===== src/rtl/alarm_pkg.sv =====
// Shared types and constants for the alarm controller.
// Optional feature macro: SNOOZE_EN adds the SNOOZE state.
package alarm_pkg;

  typedef enum logic [2:0] {
    ST_RUN,
    ST_SET_TIME,
    ST_SET_ALARM,
    ST_RINGING
`ifdef SNOOZE_EN
    , ST_SNOOZE
`endif
  } state_t;

  localparam logic [3:0]  BCD_UNITS_MAX      = 4'd9;
  localparam logic [3:0]  MIN_TENS_MAX       = 4'd5;
  localparam logic [3:0]  HOUR_TENS_MAX      = 4'd2;
  localparam logic [3:0]  HOUR_UNITS_MAX_TOP = 4'd3;
  localparam logic [15:0] ALARM_RESET_BCD    = 16'h0600;

endpackage


===== src/rtl/alarm_controller_if.sv =====
// Button, time and display/buzzer signals of the alarm controller.
// master drives the buttons and current time; slave is the controller.
interface alarm_controller_if;

  logic        tick;
  logic        set_clock;
  logic        set_alarm;
  logic        alarm_off;
  logic        inc_min;
  logic        inc_hour;
  logic [15:0] time_bcd;
  logic        load;
  logic [15:0] load_bcd;
  logic [15:0] alarm_bcd;
  logic        show_alarm;
  logic        run_enable;
  logic        alarm_out;

  modport master (
    output tick, set_clock, set_alarm, alarm_off, inc_min, inc_hour, time_bcd,
    input  load, load_bcd, alarm_bcd, show_alarm, run_enable, alarm_out
  );

  modport slave (
    input  tick, set_clock, set_alarm, alarm_off, inc_min, inc_hour, time_bcd,
    output load, load_bcd, alarm_bcd, show_alarm, run_enable, alarm_out
  );

endinterface


===== src/rtl/alarm_controller_bcd_time_inc.sv =====
// Combinational BCD {h_t,h_u,m_t,m_u} minute/hour increment.
// Minutes wrap 59->00 without carrying into hours; hours wrap 23->00.
module Bcd_Time_Inc
  import alarm_pkg::*;
(
  input  logic [15:0] i_bcd,
  input  logic        i_inc_min,
  input  logic        i_inc_hour,
  output logic [15:0] o_bcd
);

  logic [3:0] w_ht, w_hu, w_mt, w_mu;

  always_comb begin
    w_ht = i_bcd[15:12];
    w_hu = i_bcd[11:8];
    w_mt = i_bcd[7:4];
    w_mu = i_bcd[3:0];
    if (i_inc_min) begin
      if (w_mu >= BCD_UNITS_MAX) begin
        w_mu = '0;
        w_mt = (w_mt >= MIN_TENS_MAX) ? '0 : w_mt + 4'd1;
      end else begin
        w_mu = w_mu + 4'd1;
      end
    end
    if (i_inc_hour) begin
      if (w_ht >= HOUR_TENS_MAX && w_hu >= HOUR_UNITS_MAX_TOP) begin
        w_ht = '0;
        w_hu = '0;
      end else if (w_hu >= BCD_UNITS_MAX) begin
        w_hu = '0;
        w_ht = w_ht + 4'd1;
      end else begin
        w_hu = w_hu + 4'd1;
      end
    end
    o_bcd = {w_ht, w_hu, w_mt, w_mu};
  end

endmodule


===== src/rtl/alarm_controller.sv =====
// Alarm clock controller: time/alarm setting FSM, alarm match and buzzer.
// Optional feature macro: SNOOZE_EN (inc_min while ringing snoozes).
module alarm_controller
  import alarm_pkg::*;
#(
  parameter int unsigned RING_SECONDS   = 60,
  parameter int unsigned SNOOZE_MINUTES = 5
) (
  input  logic              clk,
  input  logic              reset,
  alarm_controller_if.slave bus
);

  if (RING_SECONDS < 1 || RING_SECONDS > 255) begin : g_ring_range
    $error("RING_SECONDS must be in 1..255");
  end
  if (SNOOZE_MINUTES < 1 || SNOOZE_MINUTES > 9) begin : g_snooze_range
    $error("SNOOZE_MINUTES must be in 1..9");
  end

  localparam logic [7:0] RING_LAST = 8'(RING_SECONDS - 1);

  state_t      r_state, w_next;
  logic        r_prev_sc, r_prev_sa, r_prev_off, r_prev_im, r_prev_ih;
  logic        w_e_sc, w_e_sa, w_e_off, w_e_im, w_e_ih;
  logic [15:0] r_work, r_alarm, r_load_bcd;
  logic [15:0] w_work_inc, w_alarm_inc;
  logic        r_load, r_show, r_run_en, r_alarm_out, r_armed;
  logic [7:0]  r_ring_cnt;
  logic        w_match, w_ring_done, w_load_now, w_copy_work, w_trigger;

`ifdef SNOOZE_EN
  localparam logic [9:0] SNOOZE_LAST = 10'(SNOOZE_MINUTES * 60 - 1);
  logic [9:0] r_snz_cnt;
  logic       w_snz_done;
  assign w_snz_done = (r_snz_cnt == SNOOZE_LAST);
`endif

  assign w_e_sc      = bus.set_clock & ~r_prev_sc;
  assign w_e_sa      = bus.set_alarm & ~r_prev_sa;
  assign w_e_off     = bus.alarm_off & ~r_prev_off;
  assign w_e_im      = bus.inc_min   & ~r_prev_im;
  assign w_e_ih      = bus.inc_hour  & ~r_prev_ih;
  assign w_match     = (bus.time_bcd == r_alarm);
  assign w_ring_done = (r_ring_cnt == RING_LAST);

  Bcd_Time_Inc u_work_inc (
    .i_bcd      (r_work),
    .i_inc_min  (w_e_im),
    .i_inc_hour (w_e_ih),
    .o_bcd      (w_work_inc)
  );

  Bcd_Time_Inc u_alarm_inc (
    .i_bcd      (r_alarm),
    .i_inc_min  (w_e_im),
    .i_inc_hour (w_e_ih),
    .o_bcd      (w_alarm_inc)
  );

  always_ff @(posedge clk or negedge reset) begin
    if (!reset) r_state <= ST_RUN;
    else        r_state <= w_next;
  end

  always_comb begin
    w_next      = r_state;
    w_load_now  = 1'b0;
    w_copy_work = 1'b0;
    w_trigger   = 1'b0;
    case (r_state)
      ST_RUN: begin
        if (w_e_sc) begin
          w_next      = ST_SET_TIME;
          w_copy_work = 1'b1;
        end else if (w_e_sa) begin
          w_next = ST_SET_ALARM;
        end else if (w_match && r_armed) begin
          w_next    = ST_RINGING;
          w_trigger = 1'b1;
        end
      end
      ST_SET_TIME: begin
        if (w_e_sc) begin
          w_next     = ST_RUN;
          w_load_now = 1'b1;
        end
      end
      ST_SET_ALARM: begin
        if (w_e_sa) w_next = ST_RUN;
      end
      ST_RINGING: begin
        if (w_e_sc) begin
          w_next      = ST_SET_TIME;
          w_copy_work = 1'b1;
        end else if (w_e_sa) begin
          w_next = ST_SET_ALARM;
        end else if (w_e_off) begin
          w_next = ST_RUN;
`ifdef SNOOZE_EN
        end else if (w_e_im) begin
          w_next = ST_SNOOZE;
`endif
        end else if (bus.tick && w_ring_done) begin
          w_next = ST_RUN;
        end
      end
`ifdef SNOOZE_EN
      ST_SNOOZE: begin
        if (w_e_sc) begin
          w_next      = ST_SET_TIME;
          w_copy_work = 1'b1;
        end else if (w_e_sa) begin
          w_next = ST_SET_ALARM;
        end else if (w_e_off) begin
          w_next = ST_RUN;
        end else if (bus.tick && w_snz_done) begin
          w_next = ST_RINGING;
        end
      end
`endif
      default: w_next = ST_RUN;
    endcase
  end

  // Outputs are registered from the next state so they line up with r_state;
  // run_enable stays low through the load cycle and rises the clk after.
  always_ff @(posedge clk or negedge reset) begin
    if (!reset) begin
      r_prev_sc   <= 1'b0;
      r_prev_sa   <= 1'b0;
      r_prev_off  <= 1'b0;
      r_prev_im   <= 1'b0;
      r_prev_ih   <= 1'b0;
      r_work      <= '0;
      r_alarm     <= ALARM_RESET_BCD;
      r_load      <= 1'b0;
      r_load_bcd  <= '0;
      r_show      <= 1'b0;
      r_run_en    <= 1'b1;
      r_alarm_out <= 1'b0;
      r_armed     <= 1'b1;
      r_ring_cnt  <= '0;
    end else begin
      r_prev_sc   <= bus.set_clock;
      r_prev_sa   <= bus.set_alarm;
      r_prev_off  <= bus.alarm_off;
      r_prev_im   <= bus.inc_min;
      r_prev_ih   <= bus.inc_hour;
      if (w_copy_work)                r_work <= bus.time_bcd;
      else if (r_state == ST_SET_TIME) r_work <= w_work_inc;
      if (r_state == ST_SET_ALARM)    r_alarm <= w_alarm_inc;
      r_load      <= w_load_now;
      if (w_load_now) r_load_bcd <= r_work;
      r_show      <= (w_next == ST_SET_ALARM);
      r_run_en    <= (w_next != ST_SET_TIME) && !w_load_now;
      r_alarm_out <= (w_next == ST_RINGING);
      if (w_trigger)     r_armed <= 1'b0;
      else if (!w_match) r_armed <= 1'b1;
      if (r_state == ST_RINGING && w_next == ST_RINGING) begin
        if (bus.tick) r_ring_cnt <= r_ring_cnt + 8'd1;
      end else begin
        r_ring_cnt <= '0;
      end
    end
  end

`ifdef SNOOZE_EN
  always_ff @(posedge clk or negedge reset) begin
    if (!reset) begin
      r_snz_cnt <= '0;
    end else if (r_state == ST_SNOOZE && w_next == ST_SNOOZE) begin
      if (bus.tick) r_snz_cnt <= r_snz_cnt + 10'd1;
    end else begin
      r_snz_cnt <= '0;
    end
  end
`endif

  assign bus.load       = r_load;
  assign bus.load_bcd   = r_load_bcd;
  assign bus.alarm_bcd  = r_alarm;
  assign bus.show_alarm = r_show;
  assign bus.run_enable = r_run_en;
  assign bus.alarm_out  = r_alarm_out;

endmodule


===== src/flat_wrapper.sv =====
// flat-port wrapper written by rule: the top's interface ports become plain ports
module alarm_controller_flat import alarm_pkg::*;
#(
  parameter int unsigned RING_SECONDS   = 60,
  parameter int unsigned SNOOZE_MINUTES = 5
)
  (clk, reset, bus_tick, bus_set_clock, bus_set_alarm, bus_alarm_off, bus_inc_min, bus_inc_hour, bus_time_bcd, bus_load, bus_load_bcd, bus_alarm_bcd, bus_show_alarm, bus_run_enable, bus_alarm_out);
  alarm_controller_if bus_i ();
  input  logic clk;
  input  logic reset;
  input wire logic [$bits(bus_i.tick)-1:0] bus_tick;
  input wire logic [$bits(bus_i.set_clock)-1:0] bus_set_clock;
  input wire logic [$bits(bus_i.set_alarm)-1:0] bus_set_alarm;
  input wire logic [$bits(bus_i.alarm_off)-1:0] bus_alarm_off;
  input wire logic [$bits(bus_i.inc_min)-1:0] bus_inc_min;
  input wire logic [$bits(bus_i.inc_hour)-1:0] bus_inc_hour;
  input wire logic [$bits(bus_i.time_bcd)-1:0] bus_time_bcd;
  output wire logic [$bits(bus_i.load)-1:0] bus_load;
  output wire logic [$bits(bus_i.load_bcd)-1:0] bus_load_bcd;
  output wire logic [$bits(bus_i.alarm_bcd)-1:0] bus_alarm_bcd;
  output wire logic [$bits(bus_i.show_alarm)-1:0] bus_show_alarm;
  output wire logic [$bits(bus_i.run_enable)-1:0] bus_run_enable;
  output wire logic [$bits(bus_i.alarm_out)-1:0] bus_alarm_out;
  assign bus_i.tick = bus_tick;
  assign bus_i.set_clock = bus_set_clock;
  assign bus_i.set_alarm = bus_set_alarm;
  assign bus_i.alarm_off = bus_alarm_off;
  assign bus_i.inc_min = bus_inc_min;
  assign bus_i.inc_hour = bus_inc_hour;
  assign bus_i.time_bcd = bus_time_bcd;
  assign bus_load = bus_i.load;
  assign bus_load_bcd = bus_i.load_bcd;
  assign bus_alarm_bcd = bus_i.alarm_bcd;
  assign bus_show_alarm = bus_i.show_alarm;
  assign bus_run_enable = bus_i.run_enable;
  assign bus_alarm_out = bus_i.alarm_out;
  alarm_controller #(.RING_SECONDS(RING_SECONDS), .SNOOZE_MINUTES(SNOOZE_MINUTES)) u_core (.clk(clk), .reset(reset), .bus(bus_i));
endmodule

===== config.mk =====
export PLATFORM = ihp-sg13g2
export DESIGN_NAME = alarm_controller_flat
export DESIGN_NICKNAME = d
export VERILOG_FILES = /design/src/rtl/alarm_pkg.sv /design/src/rtl/alarm_controller_if.sv /design/src/rtl/alarm_controller_bcd_time_inc.sv /design/src/rtl/alarm_controller.sv /design/src/flat_wrapper.sv
export SDC_FILE = /design/constraint.sdc
export NUM_CORES = 1
export LEC_CHECK = 0
export ABC_CLOCK_PERIOD_IN_PS = 1000
export BUFFER_PORTS_ARGS = -buffer_cell sg13g2_buf_2
export CELL_PAD_IN_SITES_DETAIL_PLACEMENT = 2
export CELL_PAD_IN_SITES_GLOBAL_PLACEMENT = 2
export CORE_MARGIN = 30
export CORE_UTILIZATION = 34
export DETAILED_ROUTE_END_ITERATION = 12
export GPL_ROUTABILITY_DRIVEN = 0
export MAX_ROUTING_LAYER = Metal4
export PLACE_DENSITY = 0.8
export SYNTH_ARGS = -nofsm -noshare
export SYNTH_HDL_FRONTEND = slang
export SYNTH_SLANG_ARGS = --single-unit

===== constraint.sdc =====
create_clock -name clk -period 1 [get_ports clk]
set_input_delay 0.2 -clock clk [delete_from_list [all_inputs] [get_ports clk]]
set_output_delay 0.2 -clock clk [all_outputs]
set_load 0.01 [all_outputs]

Word level (Yosys, flattened, before mapping)
Index checks and enable logic that the tools add are counted.

cells by class
  $lt $le $gt $ge = 10
  mux-type cells = 40
  bitwise operators = 10
  eq/ne operators = 10
  reduce and logical (&&, ||, !) cells = 23
  add/subtract/negate cells = 9

operators by type and width
  kind                                                                    count
  4-bit two-way mux                                                       17
  4-bit by 1-bit adder with 4-bit output (second input constant)          8
  16-bit two-way mux                                                      2
  3-bit two-way mux                                                       9
  16-bit equality test                                                    1
  4-bit by 2-bit >= comparator with 1-bit output (second input constant)  4
  4-bit >= comparator (second input constant)                             4
  8-bit two-way mux                                                       2
  3-bit by 2-bit equality test with 1-bit output (second input constant)  4
  3-bit one-hot mux with 4 select lines                                   1
  3-bit AND reduction                                                     4
  2-bit nonzero test                                                      5
  1-bit two-way mux                                                       9
  8-bit by 1-bit adder with 8-bit output (second input constant)          1
  8-bit by 6-bit equality test with 1-bit output (second input constant)  1
  4-bit by 3-bit >= comparator with 1-bit output (second input constant)  2
  2-bit AND reduction                                                     4
  1-bit logical AND                                                       6
  1-bit AND                                                               5
  1-bit inverter                                                          5
  2-bit != test (second input constant)                                   2
  3-bit by 1-bit equality test with 1-bit output (second input constant)  1
  3-bit zero test                                                         1
  3-bit by 1-bit != test with 1-bit output (second input constant)        1
  other kinds (3)                                                         3

storage, ports and cells
  output and inout port bits = 36
  logic and storage cells = 123
  input port bits = 24
  flip-flop bits (word level) = 69

Longest topological paths before layout
Gate-level depths: netlist of run 1.

  depth in word-level cells = 10
  mapped depth = 8
  gate-level depth less buffers = 5

By module
From an unflattened synthesis of run 1, not the netlist that was laid out.

second synthesis, totals
  cells, all modules = 398
  area total of the unflattened synthesis = 6681.7 um2

modules (own cells, without submodules)
  module            sequential area each (um2)  times used  cells an instance  area an instance (um2)
  alarm_controller  3331.2                      1           266                5386.3
  Bcd_Time_Inc      0.0                         2           66                 647.7

Worst setup path before layout of run 1
No wires, ideal clock.

  path kind = flip-flop to flip-flop
  start = register u_core.r_alarm[0], in the netlist u_core.bus.alarm_bcd[0]
  end = register u_core.r_state[0]
  cell stages (with the launch flop) = 6
  path slack = -0.095 ns
  setup time = 0.138 ns
  arrival = 0.956 ns
  required time = 0.862 ns
  path through = dfrbpq_1 -> xnor2_1 -> nand4_1 -> nor4_2 -> nand3_1 -> a221oi_1

between the ends
  word-level cells in the longest chain between the ends = 6

RTL lines
  what                                   RTL line                 source
  start: declaration                     alarm_controller.sv:26   logic [15:0] r_work, r_alarm, r_load_bcd;
  start signal: assignment               alarm_controller.sv:152  if (r_state == ST_SET_ALARM) r_alarm <= w_alarm_inc;
  16-bit equality test                   alarm_controller.sv:44   assign w_match = (bus.time_bcd == r_alarm);
  1-bit logical AND                      alarm_controller.sv:78   end else if (w_match && r_armed) begin
  3-bit two-way mux                      alarm_controller.sv:78
  3-bit two-way mux                      alarm_controller.sv:76   end else if (w_e_sa) begin
  3-bit two-way mux                      alarm_controller.sv:73   if (w_e_sc) begin
  3-bit one-hot mux with 4 select lines  alarm_controller.sv:71   case (r_state)
  via u_core.w_next[0]                   alarm_controller.sv:23   state_t r_state, w_next;
  end signal: assignment                 alarm_controller.sv:63   else r_state <= w_next;
  end: declaration                       alarm_controller.sv:23

The timed path passes the listed nets, and every way through them passes these cells.
A chain may end at the register's enable or synchronous reset.

Worst setup path in the final report of run 1
  start = register u_core.r_work[13]
  end = register u_core.r_work[14]

between the ends
  word-level cells in the longest chain between the ends = 6

RTL lines
  what                                                                                                      RTL line                                                                  source
  start: declaration                                                                                        alarm_controller.sv:26
  start signal: assignment                                                                                  alarm_controller.sv:150                                                   if (w_copy_work) r_work <= bus.time_bcd;
  start signal: assignment                                                                                  alarm_controller.sv:151                                                   else if (r_state == ST_SET_TIME) r_work <= w_work_inc;
  4-bit by 1-bit adder with 4-bit output or 4-bit by 2-bit >= comparator with 1-bit output (tied branches)  alarm_controller_bcd_time_inc.sv:33, alarm_controller_bcd_time_inc.sv:28
  4-bit two-way mux or 1-bit logical AND (tied branches)                                                    alarm_controller_bcd_time_inc.sv:31, alarm_controller_bcd_time_inc.sv:28
  4-bit two-way mux                                                                                         alarm_controller_bcd_time_inc.sv:28                                       if (w_ht >= HOUR_TENS_MAX && w_hu >= HOUR_UNITS_MAX_TOP) begin
  4-bit two-way mux                                                                                         alarm_controller_bcd_time_inc.sv:27                                       if (i_inc_hour) begin
  16-bit two-way mux                                                                                        alarm_controller.sv:151
  16-bit two-way mux                                                                                        alarm_controller.sv:150

Several ways; a longest one is shown, not always the timed one. The select of a mux whose other input is x is not followed.

==> results of run 1 <==
==> synthesized netlist by cell type (all sizes together) (6+ instances only) <==
master	count
o21ai	33
nor4	9
xor2	6
xnor2	19
nor3	15
nand2b	6
a21o	11
and2	11
dfrbpq	67
nand3	19
nor2b	8
a22oi	7
nand4	7
mux2	16
buf	9
nor2	25
a21oi	16
nand2	37
inv	19
==> power by group <==
group | total [mW] | switching (mW) | internal (mW)
combinational | 4.41 | 2.32 | 2.09
sequential | 5.30 | 0.490 | 4.81
clock | 2.17 | 0.899 | 1.27
total | 11.9 | 3.71 | 8.17
==> layout make-up <==
type                    instances  area share [%]
repair buffers                226           26.22
clock inverters                13          0.7608
multi-input cells             264           31.49
clock buffers                  19           4.370
inverters                      19           1.444
tie cells                       1         0.07803
flip-flops and latches         67           35.64
==> cells in the final DEF (no fill, tap or decap), drive strengths merged, types with 5 or more instances in the layout <==
master  Yosys  routed
a21o       11      11
a21oi      16      16
a22oi       7       7
and2       11      11
buf         9     241
dfrbpq     67      67
inv        19      32
mux2       16      16
nand2      37      37
nand2b      6       6
nand3      19      19
nand3b      5       5
nand4       7       7
nor2       25      25
nor2b       8       8
nor3       15      15
nor4        9       9
o21ai      33      33
xnor2      19      19
xor2        6       6
==> registers in the layout, indices dropped and copies added (netlist names) <==
register,count
u_core.bus.alarm_out,1
u_core.bus.show_alarm,1
u_core.r_prev_im,1
u_core.r_prev_sa,1
u_core.r_prev_ih,1
u_core.r_prev_sc,1
u_core.bus.run_enable,1
u_core.r_state,2
u_core.bus.alarm_bcd,15
u_core.r_work,16
u_core.bus.load,1
u_core.bus.load_bcd,16
u_core.r_ring_cnt,8
u_core.r_prev_off,1
u_core.r_armed,1
==> layer usage <==
metal   GRT usage (%)  vias to the layer above  wire [um]
Metal3          9.858                      164       9172
Metal1              -                     1810          -
Metal5              -                        -          0
Metal2          19.55                     1962      13290
Metal4         0.1822                        0       1427
==> metrics by stage <==
stage	hold WS (ns)	worst slack (ns)	total power, mW
after global routing	0.01077	-0.3975	12.44
after CTS	0.03761	-0.1196	11.02
after detailed placement	0.2789	-0.2399	8.486
after floorplan	0.2322	-0.02815	6.875
after global placement	0.2735	-0.2127	8.240
final	0.03878	-0.3261	11.88
==> final timing paths <==
check                      slack [ns]                 endpoint                    start  cells past startpoint
min reg2reg                      0.29  u_core.bus.load_bcd[12]  u_core.bus.load_bcd[12]                      2
min in group asynchronous        0.16     u_core.r_ring_cnt[4]                    reset                      1
max reg2reg                     -0.33        u_core.r_work[14]        u_core.r_work[13]                      6
min                              0.04         u_core.r_prev_im              bus_inc_min                      2
max in group asynchronous        0.57        u_core.r_work[13]                    reset                      3
max                             -0.33        u_core.r_work[14]        u_core.r_work[13]                      6
==> cell families after synthesis <==
| family | Yosys count |
|---|---|
| AND/OR/NAND/NOR | 154 |
| AO/OA/AOI/OAI | 69 |
| flip-flops | 67 |
| buffers and inverters | 28 |
| XOR/XNOR | 25 |
| multiplexers | 16 |
| other | 1 |
==> what timing repair did <==
item / 4_1_cts / 5_1_grt
setup endpoints to repair: 53 / 75
gates resized for setup: 50 / 71
setup buffers: 18 / 29
gates cloned: 0 / 0
endpoints found under the hold margin: 4 / 0
hold buffers: 4 / 0
pin swaps: 46 / 43
==> flow_results.xml, run 1 <==
<?xml version="1.0" encoding="UTF-8"?>
<metrics>
  <group name="timing">
    <metric name="rsz0062_at_grt" unit="">yes</metric>
    <metric name="final_hold_viol_count" unit="">0</metric>
    <metric name="final-max-slew-violation-count" unit="">0</metric>
    <metric name="fmax" unit="MHz">754.1</metric>
    <metric name="worst_pin_slew" unit="ns">0.3053</metric>
    <metric name="slew_headroom" unit="%">87.83</metric>
    <metric name="layout_worst_path_cycle_share" unit="%">132.6</metric>
    <metric name="final.setup_skew" unit="ns">0.008986</metric>
    <metric name="tns" unit="ns">-8.852</metric>
    <metric name="timing.final.setup_violations" unit="">44</metric>
    <metric name="layout_min_cycle_time" unit="ns">1.326</metric>
    <metric name="postLayoutSetupSlackWorst" unit="ns">-0.3261</metric>
    <metric name="drv_fanout" unit="">1</metric>
  </group>
  <group name="flow_run">
    <metric name="reported_max_cap_violation_count" unit="">0</metric>
  </group>
  <group name="worst_setup_path">
    <metric name="critical_path.top_delay_family" unit="">compound AO/OA/AOI/OAI gates</metric>
    <metric name="worst-setup-path-type" unit="">reg2reg</metric>
    <metric name="crit_path_frequent_cell" unit="">sg13g2_o21ai_1</metric>
    <metric name="wp_data_arrival" unit="ns">1.51</metric>
    <metric name="worstPathBufferInverterCount" unit="">1</metric>
    <metric name="critPathRequiredTime" unit="ns">1.18</metric>
    <metric name="worstPathCellList" unit="">or4_1 &gt; a221oi_1 &gt; buf_2 &gt; o21ai_1 &gt; and2_2 &gt; o21ai_1</metric>
    <metric name="setup.worst_path.start_class" unit="">register</metric>
    <metric name="crit_path_capture_type" unit="">register</metric>
    <metric name="cp_max_fo" unit="">4</metric>
    <metric name="critPathMaxStageDelay" unit="ns">0.22</metric>
    <metric name="timing.critical_path.slowest_stage_cell" unit="">sg13g2_or4_1</metric>
  </group>
  <group name="global_route">
    <metric name="grt_first_pass_wirelength" unit="um">30640</metric>
    <metric name="grt_usage" unit="%">9.863</metric>
    <metric name="grt_antenna_before_repair" unit="">0</metric>
    <metric name="grt_start_max_net_pins" unit="">17</metric>
    <metric name="grt_pass1_vias" unit="">3939</metric>
    <metric name="gr-total-overflow" unit="">0</metric>
  </group>
  <group name="floorplan">
    <metric name="rows" unit="">35</metric>
    <metric name="num_tap_cells" unit="">0</metric>
    <metric name="io_pins" unit="">60</metric>
    <metric name="effective_utilization_at_floorplan" unit="%">35.01</metric>
    <metric name="die_w" unit="um">195.8</metric>
    <metric name="fp.coreArea" unit="um^2">17910</metric>
    <metric name="die_footprint" unit="um^2">38330</metric>
    <metric name="die_y" unit="um">195.8</metric>
  </group>
  <group name="layout">
    <metric name="area_growth_syn_to_layout" unit="%">48.36</metric>
    <metric name="multiInputGateArea" unit="um^2">2928</metric>
    <metric name="nFillCells" unit="">1118</metric>
    <metric name="final_util" unit="%">51.94</metric>
    <metric name="finalInstanceArea" unit="um^2">9301</metric>
    <metric name="layout.nets" unit="">620</metric>
    <metric name="post_route_cells_drive_above_1_share" unit="%">33.33</metric>
    <metric name="instances_no_fill" unit="">609</metric>
    <metric name="num_antenna_cells" unit="">0</metric>
    <metric name="sequential_cell_area" unit="um^2">3315</metric>
  </group>
  <group name="detailed_routing">
    <metric name="antenna_left" unit="">0</metric>
    <metric name="detail_route.first_pass.iterations" unit="">5</metric>
    <metric name="drcViolationCount" unit="">0</metric>
    <metric name="vias_per_cell" unit="">6.463</metric>
    <metric name="finalWirelength" unit="um">23890</metric>
    <metric name="dr_total_vias" unit="">3936</metric>
    <metric name="drtIter0Drc" unit="">302</metric>
    <metric name="post_drt_wl_per_cell" unit="um">39.23</metric>
  </group>
  <group name="clock_tree">
    <metric name="cts_root_buffer" unit="">sg13g2_buf_4</metric>
    <metric name="cts_bufs_inserted" unit="">17</metric>
    <metric name="clk_pin_slew" unit="ns">0.03</metric>
    <metric name="h-tree-depth" unit="">4</metric>
    <metric name="tritoncts" unit="">done</metric>
    <metric name="worst_skew_pair.late_latency" unit="ns">0.34</metric>
    <metric name="cts_max_path_buffers" unit="">2</metric>
    <metric name="tritoncts_num_sinks" unit="">67</metric>
  </group>
  <group name="logic_synthesis">
    <metric name="synth-compound-area-share" unit="%">11.02</metric>
    <metric name="synth_comb_area_leader" unit="">simple AND/OR/NAND/NOR gates</metric>
    <metric name="post_synth_mux_area_share" unit="%">4.689</metric>
    <metric name="avgSynthCellArea" unit="um^2">17.41</metric>
    <metric name="yosys.area.top_type_share" unit="%">52.36</metric>
    <metric name="synth_fp_nets" unit="">384</metric>
    <metric name="ys_seq_elements" unit="">67</metric>
    <metric name="post_synth_and_or_nand_nor_area_fraction" unit="%">22.43</metric>
    <metric name="syn_inst" unit="">360</metric>
    <metric name="postSynth.topFlopCell" unit="">sg13g2_dfrbpq_1</metric>
    <metric name="synth-warning-count" unit="">1</metric>
    <metric name="synth.yosys.seq_area_share" unit="%">52.36</metric>
    <metric name="synth.largest_area_cell" unit="">sg13g2_dfrbpq_1</metric>
    <metric name="synth-xor-area-share" unit="%">5.789</metric>
    <metric name="synth.cell_area" unit="um^2">6269</metric>
    <metric name="yosysUniqueCellTypes" unit="">35</metric>
    <metric name="synthTopCellsByArea" unit="">sg13g2_dfrbpq_1 (52%), sg13g2_o21ai_1 (4.8%), sg13g2_xnor2_1 (4.4%)</metric>
  </group>
  <group name="place">
    <metric name="place_hpwl" unit="um">13860</metric>
    <metric name="place_inst" unit="">537</metric>
    <metric name="postPlaceCellArea" unit="um^2">7800</metric>
    <metric name="io_buffer_count" unit="">58</metric>
  </group>
  <group name="pwr">
    <metric name="peakVddDrop" unit="V">0.03203</metric>
    <metric name="power.density" unit="nW/um^2">1277</metric>
    <metric name="total_leakage_power" unit="nW">600.4</metric>
  </group>
  <group name="status">
    <metric name="violations_in_the_final_reports" unit="">max-fanout violations, negative setup slack</metric>
    <metric name="outcome" unit="">complete, but fails checks</metric>
  </group>
  <group name="worst_hold_path">
    <metric name="type_of_the_worst_min_delay_path" unit="">in2reg</metric>
  </group>
</metrics>
Power figures use the tool's default switching activity.
==> run 2, diff against run 1 <==
--- a/config.mk
+++ b/config.mk
@@ -14,7 +14,7 @@
 export DETAILED_ROUTE_END_ITERATION = 12
 export GPL_ROUTABILITY_DRIVEN = 0
 export MAX_ROUTING_LAYER = Metal4
-export PLACE_DENSITY = 0.8
+export PLACE_DENSITY_LB_ADDON = 0.1
 export SYNTH_ARGS = -nofsm -noshare
 export SYNTH_HDL_FRONTEND = slang
 export SYNTH_SLANG_ARGS = --single-unit
==> run 2 against run 1 <==
Net effect:
- the flow still finishes with violations (max-fanout violations, negative setup slack)
- sequential share of layout area shrank 0.51 points
- clock skew shrank 0.0045 ns
- clock-buffer cell count is the same
- register-to-register slack gained 0.11 ns
- largest power group unchanged
- highest routed layer unchanged
==> flow_results.xml, run 2 (synthesized netlist as in run 1, its figures left out) <==
<?xml version="1.0" encoding="UTF-8"?>
<metrics>
  <group name="floorplan">
    <metric name="die_w" unit="um">195.8</metric>
    <metric name="io_pins" unit="">60</metric>
    <metric name="num_tap_cells" unit="">0</metric>
    <metric name="effective_utilization_at_floorplan" unit="%">35.01</metric>
    <metric name="fp.coreArea" unit="um^2">17910</metric>
    <metric name="die_footprint" unit="um^2">38330</metric>
    <metric name="rows" unit="">35</metric>
    <metric name="die_y" unit="um">195.8</metric>
  </group>
  <group name="flow_run">
    <metric name="reported_max_cap_violation_count" unit="">0</metric>
  </group>
  <group name="layout">
    <metric name="nFillCells" unit="">1114</metric>
    <metric name="instances_no_fill" unit="">609</metric>
    <metric name="num_antenna_cells" unit="">0</metric>
    <metric name="final_cell_mix" unit="">sg13g2_buf_1 (100), sg13g2_buf_2 (85), sg13g2_dfrbpq_1 (49), sg13g2_buf_8 (41), sg13g2_o21ai_1 (33)</metric>
    <metric name="layout.nets" unit="">620</metric>
    <metric name="post_route_cells_drive_above_1_share" unit="%">35.96</metric>
    <metric name="area_growth_syn_to_layout" unit="%">50.51</metric>
    <metric name="final_common_cell" unit="">sg13g2_buf_1</metric>
  </group>
  <group name="worst_setup_path">
    <metric name="regToRegEndpoint" unit="">u_core.r_state[0]</metric>
    <metric name="reg2reg_slack" unit="ns">-0.22</metric>
    <metric name="worstPathBufferInverterCount" unit="">0</metric>
    <metric name="worst_r2r_path_depth" unit="">5</metric>
    <metric name="r2r-start" unit="">u_core.bus.alarm_bcd[11]</metric>
    <metric name="worst-setup-path-type" unit="">reg2reg</metric>
    <metric name="crit_path_capture_type" unit="">register</metric>
    <metric name="setup.worst_path.start_class" unit="">register</metric>
    <metric name="wp_data_arrival" unit="ns">1.41</metric>
    <metric name="cp_max_fo" unit="">2</metric>
    <metric name="critPathMaxStageDelay" unit="ns">0.24</metric>
    <metric name="critPathRequiredTime" unit="ns">1.19</metric>
    <metric name="critical_path.top_delay_family" unit="">simple AND/OR/NAND/NOR gates</metric>
    <metric name="worstPathCellList" unit="">xnor2_1 &gt; nand4_1 &gt; nor4_2 &gt; nand3_1 &gt; a221oi_1</metric>
    <metric name="timing.critical_path.slowest_stage_cell" unit="">sg13g2_nand4_1</metric>
  </group>
  <group name="detailed_routing">
    <metric name="detail_route.first_pass.iterations" unit="">4</metric>
    <metric name="drtIter0Drc" unit="">142</metric>
    <metric name="drcViolationCount" unit="">0</metric>
    <metric name="antenna_left" unit="">0</metric>
    <metric name="post_drt_wl_per_cell" unit="um">29.90</metric>
    <metric name="vias_per_cell" unit="">5.803</metric>
    <metric name="dr_total_vias" unit="">3534</metric>
    <metric name="finalWirelength" unit="um">18210</metric>
  </group>
  <group name="pwr">
    <metric name="peakVddDrop" unit="V">0.02129</metric>
    <metric name="total_leakage_power" unit="nW">590.4</metric>
    <metric name="power.density" unit="nW/um^2">1237</metric>
    <metric name="total_power" unit="mW">11.67</metric>
  </group>
  <group name="clock_tree">
    <metric name="tritoncts" unit="">done</metric>
    <metric name="cts_max_path_buffers" unit="">2</metric>
    <metric name="cts_bufs_inserted" unit="">17</metric>
    <metric name="cts_root_buffer" unit="">sg13g2_buf_4</metric>
    <metric name="clk_pin_slew" unit="ns">0.04</metric>
    <metric name="tritoncts_num_sinks" unit="">67</metric>
    <metric name="h-tree-depth" unit="">4</metric>
    <metric name="worst_skew_pair.late_latency" unit="ns">0.33</metric>
  </group>
  <group name="place">
    <metric name="io_buffer_count" unit="">58</metric>
    <metric name="place_hpwl" unit="um">13260</metric>
    <metric name="place_inst" unit="">536</metric>
  </group>
  <group name="global_route">
    <metric name="gr-total-overflow" unit="">0</metric>
    <metric name="grt_usage" unit="%">8.235</metric>
    <metric name="grt_antenna_before_repair" unit="">0</metric>
    <metric name="grt_start_max_net_pins" unit="">17</metric>
    <metric name="grt_pass1_vias" unit="">3829</metric>
    <metric name="grt_first_pass_wirelength" unit="um">26330</metric>
  </group>
  <group name="timing">
    <metric name="fmax" unit="MHz">819.4</metric>
    <metric name="rsz0062_at_grt" unit="">yes</metric>
    <metric name="drv_fanout" unit="">1</metric>
    <metric name="timing.final.setup_violations" unit="">42</metric>
    <metric name="postLayoutSetupSlackWorst" unit="ns">-0.2204</metric>
    <metric name="final-max-slew-violation-count" unit="">0</metric>
    <metric name="final_hold_viol_count" unit="">0</metric>
    <metric name="layout_worst_path_cycle_share" unit="%">122.0</metric>
    <metric name="final.setup_skew" unit="ns">0.004513</metric>
    <metric name="layout_min_cycle_time" unit="ns">1.220</metric>
    <metric name="worst_pin_slew" unit="ns">0.2165</metric>
    <metric name="slew_headroom" unit="%">91.37</metric>
  </group>
  <group name="worst_hold_path">
    <metric name="hold_path_start" unit="">bus_time_bcd[15]</metric>
    <metric name="hold-path-endpoint" unit="">u_core.r_work[15]</metric>
    <metric name="type_of_the_worst_min_delay_path" unit="">in2reg</metric>
    <metric name="worst_hold_path.num_cells" unit="">4</metric>
  </group>
  <group name="status">
    <metric name="outcome" unit="">complete, but fails checks</metric>
    <metric name="violations_in_the_final_reports" unit="">max-fanout violations, negative setup slack</metric>
  </group>
</metrics>
run 2: cell count changes in the layout (fill, tap and decap cells not counted), moves of 3 or more:
cell / delta
sg13g2_buf_1: -4
sg13g2_buf_16: +3
sg13g2_buf_2: +7
sg13g2_buf_4: -4
sg13g2_buf_8: -3
sg13g2_nand2_1: -3
sg13g2_nand2_2: +3
sg13g2_nor3_1: -6
sg13g2_nor3_2: +6
sg13g2_nor4_1: -3
sg13g2_nor4_2: +3
run 2: area by class of cell:
class	count	area, um^2	area share [%]
Sequential cell	67	3315	35.13
Tie cell	1	7.258	0.07692
Timing Repair Buffer	226	2497	26.46
Clock inverter	13	70.76	0.7500
Multi-Input combinational cell	264	3016	31.96
Clock buffer	19	406.4	4.308
Inverter	19	123.4	1.308
run 2: stage by stage:
step           setup WS [ns]  instance area (um^2)  setup TNS [ns]  utilization (%)  hold WS (ns)
6_report             -0.2204                  9435          -4.125            52.68        0.1145
5_1_grt              -0.3781                  9435          -7.618            52.68        0.1071
4_1_cts              -0.1921                  8813          -2.251            49.21       0.09641
3_5_place_dp         -0.3601                  7791          -7.272            43.51        0.2813
3_3_place_gp         -0.2640                  7791          -5.426            43.51        0.2729
2_1_floorplan       -0.02815                  6291        -0.04608                -        0.2322
run 2: worst max-delay path by stage:
stage / start / endpoint / cells after the start / slack [ns]
finish: u_core.bus.alarm_bcd[11] / u_core.r_state[0] / 5 / -0.22
global route: u_core.bus.alarm_bcd[11] / u_core.r_state[0] / 5 / -0.38
CTS: u_core.bus.alarm_bcd[1] / u_core.r_state[0] / 5 / -0.19
detailed placement: bus_time_bcd[1] / u_core.r_state[0] / 6 / -0.36
global placement: bus_time_bcd[1] / u_core.r_state[0] / 6 / -0.26
floorplan: u_core.r_work[14] / u_core.r_work[9] / 5 / -0.03
run 2: power breakdown:
part           internal, mW  switching, mW
sequential             4.81          0.420
combinational          2.31           2.02
clock                  1.27          0.842
run 2: what timing repair did:
item                                   4_1_cts  5_1_grt
setup buffers                               32       24
pin swaps                                   40       37
setup endpoints to repair                   62       72
hold buffers                                 5        0
endpoints found under the hold margin        5        0
resized for setup                           62       65
run 2: worst reg2reg max path, stage delays in order (launching register included):
cell and delay [ns]:
sg13g2_dfrbpq_2 0.20, sg13g2_xnor2_1 0.13, sg13g2_nand4_1 0.24, sg13g2_nor4_2 0.22
sg13g2_nand3_1 0.13, sg13g2_a221oi_1 0.16
run 2: per-layer routing:
| metal | wire length, um | part of all wire (%) | up-vias | track usage, % |
|---|---|---|---|---|
| Metal1 | - | - | 1801 | - |
| Metal4 | 218 | 1.2 | 0 | 0 |
| Metal3 | 7684 | 42 | 34 | 9.262 |
| Metal2 | 10310 | 57 | 1699 | 15.16 |
| Metal5 | 0 | 0 | - | - |
==> run 3, diff against run 2 <==
--- a/config.mk
+++ b/config.mk
@@ -5,12 +5,13 @@
 export SDC_FILE = /design/constraint.sdc
 export NUM_CORES = 1
 export LEC_CHECK = 0
+export ABC_AREA = 1
 export ABC_CLOCK_PERIOD_IN_PS = 1000
 export BUFFER_PORTS_ARGS = -buffer_cell sg13g2_buf_2
 export CELL_PAD_IN_SITES_DETAIL_PLACEMENT = 2
 export CELL_PAD_IN_SITES_GLOBAL_PLACEMENT = 2
 export CORE_MARGIN = 30
-export CORE_UTILIZATION = 34
+export CORE_UTILIZATION = 33
 export DETAILED_ROUTE_END_ITERATION = 12
 export GPL_ROUTABILITY_DRIVEN = 0
 export MAX_ROUTING_LAYER = Metal4
==> run 3 against run 2 <==
Net effect:
- the run still ends with max-fanout violations, negative setup slack unresolved
- first-iteration DRC count is 4.2% lower
- flip-flop and latch count stayed put
- maximum frequency is 0.98% lower
- die area is 1.9% higher
==> flow_results.xml, run 3 <==
<?xml version="1.0" encoding="UTF-8"?>
<metrics>
  <group name="status">
    <metric name="outcome" unit="">complete, but fails checks</metric>
    <metric name="violations_in_the_final_reports" unit="">max-fanout violations, negative setup slack</metric>
  </group>
  <group name="worst_setup_path">
    <metric name="timing.critical_path.slowest_stage_cell" unit="">sg13g2_dfrbpq_2</metric>
    <metric name="reg2reg_slack" unit="ns">-0.23</metric>
    <metric name="crit_cells" unit="">11</metric>
    <metric name="critPathRequiredTime" unit="ns">1.22</metric>
    <metric name="cp_max_fo" unit="">8</metric>
    <metric name="worst_r2r_path_depth" unit="">11</metric>
    <metric name="launch_point_of_the_worst_path" unit="">u_core.bus.alarm_bcd[14]</metric>
    <metric name="r2r-start" unit="">u_core.bus.alarm_bcd[14]</metric>
    <metric name="worstPathBufferInverterCount" unit="">3</metric>
    <metric name="wp_data_arrival" unit="ns">1.46</metric>
    <metric name="crit_path_capture_type" unit="">register</metric>
    <metric name="setup.worst_path.start_class" unit="">register</metric>
    <metric name="regToRegEndpoint" unit="">u_core.r_ring_cnt[6]</metric>
    <metric name="worst-setup-path-type" unit="">reg2reg</metric>
    <metric name="worstPathCellList" unit="">xnor2_1 &gt; buf_1 &gt; inv_1 &gt; nor3_2 &gt; nand2_2 &gt; nor2_2 &gt; nand3_1 &gt; nand2_2 &gt; nand3_1 &gt; buf_8 &gt; nor2b_2</metric>
    <metric name="critical_path.top_delay_family" unit="">simple AND/OR/NAND/NOR gates</metric>
    <metric name="cp-endpoint" unit="">u_core.r_ring_cnt[6]</metric>
    <metric name="critPathMaxStageDelay" unit="ns">0.20</metric>
  </group>
  <group name="detailed_routing">
    <metric name="detail_route.first_pass.iterations" unit="">4</metric>
    <metric name="antenna_left" unit="">0</metric>
    <metric name="drtIter0Drc" unit="">136</metric>
    <metric name="drcViolationCount" unit="">0</metric>
    <metric name="finalWirelength" unit="um">17470</metric>
    <metric name="post_drt_wl_per_cell" unit="um">26.63</metric>
    <metric name="dr_total_vias" unit="">3421</metric>
    <metric name="vias_per_cell" unit="">5.215</metric>
  </group>
  <group name="floorplan">
    <metric name="rows" unit="">36</metric>
    <metric name="fp.coreArea" unit="um^2">18680</metric>
    <metric name="num_tap_cells" unit="">0</metric>
    <metric name="io_pins" unit="">60</metric>
    <metric name="effective_utilization_at_floorplan" unit="%">33.47</metric>
    <metric name="die_y" unit="um">197.6</metric>
    <metric name="die_footprint" unit="um^2">39060</metric>
    <metric name="die_w" unit="um">197.6</metric>
  </group>
  <group name="layout">
    <metric name="final_cell_mix" unit="">sg13g2_buf_1 (121), sg13g2_buf_2 (85), sg13g2_inv_1 (56), sg13g2_nand2_1 (55), sg13g2_dfrbpq_1 (50)</metric>
    <metric name="final_common_cell" unit="">sg13g2_buf_1</metric>
    <metric name="nFillCells" unit="">1265</metric>
    <metric name="layout.nets" unit="">667</metric>
    <metric name="post_route_cells_drive_above_1_share" unit="%">33.69</metric>
    <metric name="finalInstanceArea" unit="um^2">8970</metric>
    <metric name="area_growth_syn_to_layout" unit="%">43.47</metric>
    <metric name="num_antenna_cells" unit="">0</metric>
    <metric name="sequential_cell_area" unit="um^2">3313</metric>
    <metric name="multiInputGateArea" unit="um^2">2705</metric>
  </group>
  <group name="clock_tree">
    <metric name="cts_bufs_inserted" unit="">17</metric>
    <metric name="cts_max_path_buffers" unit="">2</metric>
    <metric name="tritoncts" unit="">done</metric>
    <metric name="h-tree-depth" unit="">4</metric>
    <metric name="tritoncts_num_sinks" unit="">67</metric>
    <metric name="clk_pin_slew" unit="ns">0.04</metric>
    <metric name="worst_skew_pair.late_latency" unit="ns">0.35</metric>
    <metric name="cts_root_buffer" unit="">sg13g2_buf_4</metric>
  </group>
  <group name="logic_synthesis">
    <metric name="avgSynthCellArea" unit="um^2">15.40</metric>
    <metric name="yosysMostFrequentCell" unit="">sg13g2_nand2_1</metric>
    <metric name="syn_inst" unit="">406</metric>
    <metric name="synth.yosys.seq_area_share" unit="%">52.50</metric>
    <metric name="postSynth.topFlopCell" unit="">sg13g2_dfrbpq_1</metric>
    <metric name="synth_fp_nets" unit="">430</metric>
    <metric name="yosysUniqueCellTypes" unit="">31</metric>
    <metric name="synthTopCellsByArea" unit="">sg13g2_dfrbpq_1 (53%), sg13g2_nand2_1 (8.1%), sg13g2_o21ai_1 (5.2%)</metric>
    <metric name="yosys.area.top_type_share" unit="%">52.50</metric>
    <metric name="synth-warning-count" unit="">1</metric>
    <metric name="ys_seq_elements" unit="">67</metric>
    <metric name="synth_top_cells_by_count" unit="">sg13g2_nand2_1 (70), sg13g2_dfrbpq_1 (67), sg13g2_inv_1 (52)</metric>
    <metric name="synth.cell_area" unit="um^2">6252</metric>
    <metric name="synth.largest_area_cell" unit="">sg13g2_dfrbpq_1</metric>
  </group>
  <group name="global_route">
    <metric name="grt_start_max_net_pins" unit="">17</metric>
    <metric name="grt_pass1_vias" unit="">3785</metric>
    <metric name="grt_first_pass_wirelength" unit="um">26010</metric>
    <metric name="grt_antenna_before_repair" unit="">0</metric>
    <metric name="grt_usage" unit="%">8.314</metric>
    <metric name="gr-total-overflow" unit="">0</metric>
  </group>
  <group name="pwr">
    <metric name="netSwitchingFraction" unit="%">29.69</metric>
    <metric name="combPwrFrac" unit="%">35.1</metric>
    <metric name="peakVddDrop" unit="V">0.04460</metric>
    <metric name="power_frac_seq" unit="%">46.4</metric>
    <metric name="power.density" unit="nW/um^2">1272</metric>
    <metric name="power.internal" unit="mW">8.022</metric>
    <metric name="netSwitchingPower" unit="mW">3.388</metric>
    <metric name="total_leakage_power" unit="nW">643.5</metric>
    <metric name="power_frac_clock" unit="%">18.5</metric>
  </group>
  <group name="place">
    <metric name="io_buffer_count" unit="">58</metric>
    <metric name="place_hpwl" unit="um">13490</metric>
    <metric name="postPlaceCellArea" unit="um^2">7865</metric>
  </group>
  <group name="timing">
    <metric name="postLayoutSetupSlackWorst" unit="ns">-0.2324</metric>
    <metric name="layout_worst_path_cycle_share" unit="%">123.2</metric>
    <metric name="rsz0062_at_grt" unit="">yes</metric>
    <metric name="hold_ws" unit="ns">0.1062</metric>
    <metric name="slew_headroom" unit="%">90.99</metric>
    <metric name="final-max-slew-violation-count" unit="">0</metric>
    <metric name="layout_min_cycle_time" unit="ns">1.232</metric>
    <metric name="worst_pin_slew" unit="ns">0.2259</metric>
    <metric name="timing.final.setup_violations" unit="">35</metric>
    <metric name="final.setup_skew" unit="ns">0.007466</metric>
    <metric name="drv_fanout" unit="">1</metric>
    <metric name="fmax" unit="MHz">811.4</metric>
    <metric name="final_hold_viol_count" unit="">0</metric>
  </group>
  <group name="flow_run">
    <metric name="reported_max_cap_violation_count" unit="">0</metric>
  </group>
  <group name="worst_hold_path">
    <metric name="type_of_the_worst_min_delay_path" unit="">in2reg</metric>
  </group>
</metrics>
## run 3: cell count changes in the layout (fill, tap and decap cells not counted), sizes merged, moves of 8 or more
cell   change
a21oi     +13
nand2     +41
inv       +44
nor3      -10
nor2      +14
a22oi      +9
mux2      -15
nor4       -8
a21o      -10
and2       -9
## run 3: power groups by stage
stage	clock [mW]	combinational [mW]	sequential (mW)
3_3_place_gp	0	3.27	5.29
5_1_grt	2.31	4.49	5.37
2_1_floorplan	0	1.56	5.38
4_1_cts	2.18	3.76	5.30
6_report	2.11	4.01	5.29
3_5_place_dp	0	3.39	5.32
## run 3: through the flow
step                instances  TNS, ns  setup slack [ns]  utilization (%)  total power [mW]
floorplan                 406  -0.3734          -0.04667                -             6.945
global placement          602   -5.785           -0.2617            42.10             8.556
detailed placement        602   -7.569           -0.2834            42.10             8.707
CTS                       651   -2.787           -0.2113            46.79             11.24
global route              656   -7.372           -0.3218            48.02             12.16
finish                    656   -3.358           -0.2324            48.02             11.41
## run 3: layer usage
layer	GRT usage, %	up-vias	wire length (um)
Metal1	-	1852	-
Metal2	15.91	1539	10260
Metal3	8.862	30	6979
Metal4	0.01133	0	230
Metal5	-	-	0
## run 3: cell type report
type                            count  share of cell area (%)
Sequential cell                    67                   36.93
Multi-Input combinational cell    269                   30.16
Timing Repair Buffer              224                   22.88
Inverter                           63                   4.632
Clock buffer                       19                   4.531
Clock inverter                     13                  0.7888
Tie cell                            1                 0.08091
## run 3: logic make-up (layout without fill, tap and decap cells)
logic type | after synthesis | in the layout | synth area share [%]
multiplexers | 1 | 1 | 0.2902
AND/OR/NAND/NOR | 159 | 159 | 21.36
XOR/XNOR | 22 | 22 | 5.108
AO/OA/AOI/OAI | 87 | 87 | 13.83
other | 1 | 1 | 0.1161
buffers and inverters | 69 | 319 | 6.791
flip-flops | 67 | 67 | 52.50
## run 3: worst min-delay path by stage
stage	startpoint	to	depth (start not counted)
2_1_floorplan	bus_inc_hour	u_core.r_prev_ih	0
3_5_place_dp	u_core.bus.load_bcd[15]	u_core.bus.load_bcd[15]	2
5_1_grt	reset	u_core.bus.alarm_bcd[8]	2
6_report	bus_time_bcd[7]	u_core.r_work[7]	4
3_3_place_gp	u_core.bus.load_bcd[14]	u_core.bus.load_bcd[14]	2
4_1_cts	bus_time_bcd[7]	u_core.r_work[7]	4
## run 3: what timing repair did
action	4_1_cts	5_1_grt
setup endpoints to repair	54	72
endpoints found under the hold margin	5	0
setup buffers	16	9
pin swaps	22	21
gates resized for setup	53	47
hold buffers	5	0
## run 3: worst min-delay path, cell delays in order
cell and delay [ns]:
sg13g2_buf_2 0.07, sg13g2_buf_1 0.07, sg13g2_nand2_1 0.04, sg13g2_o21ai_1 0.04
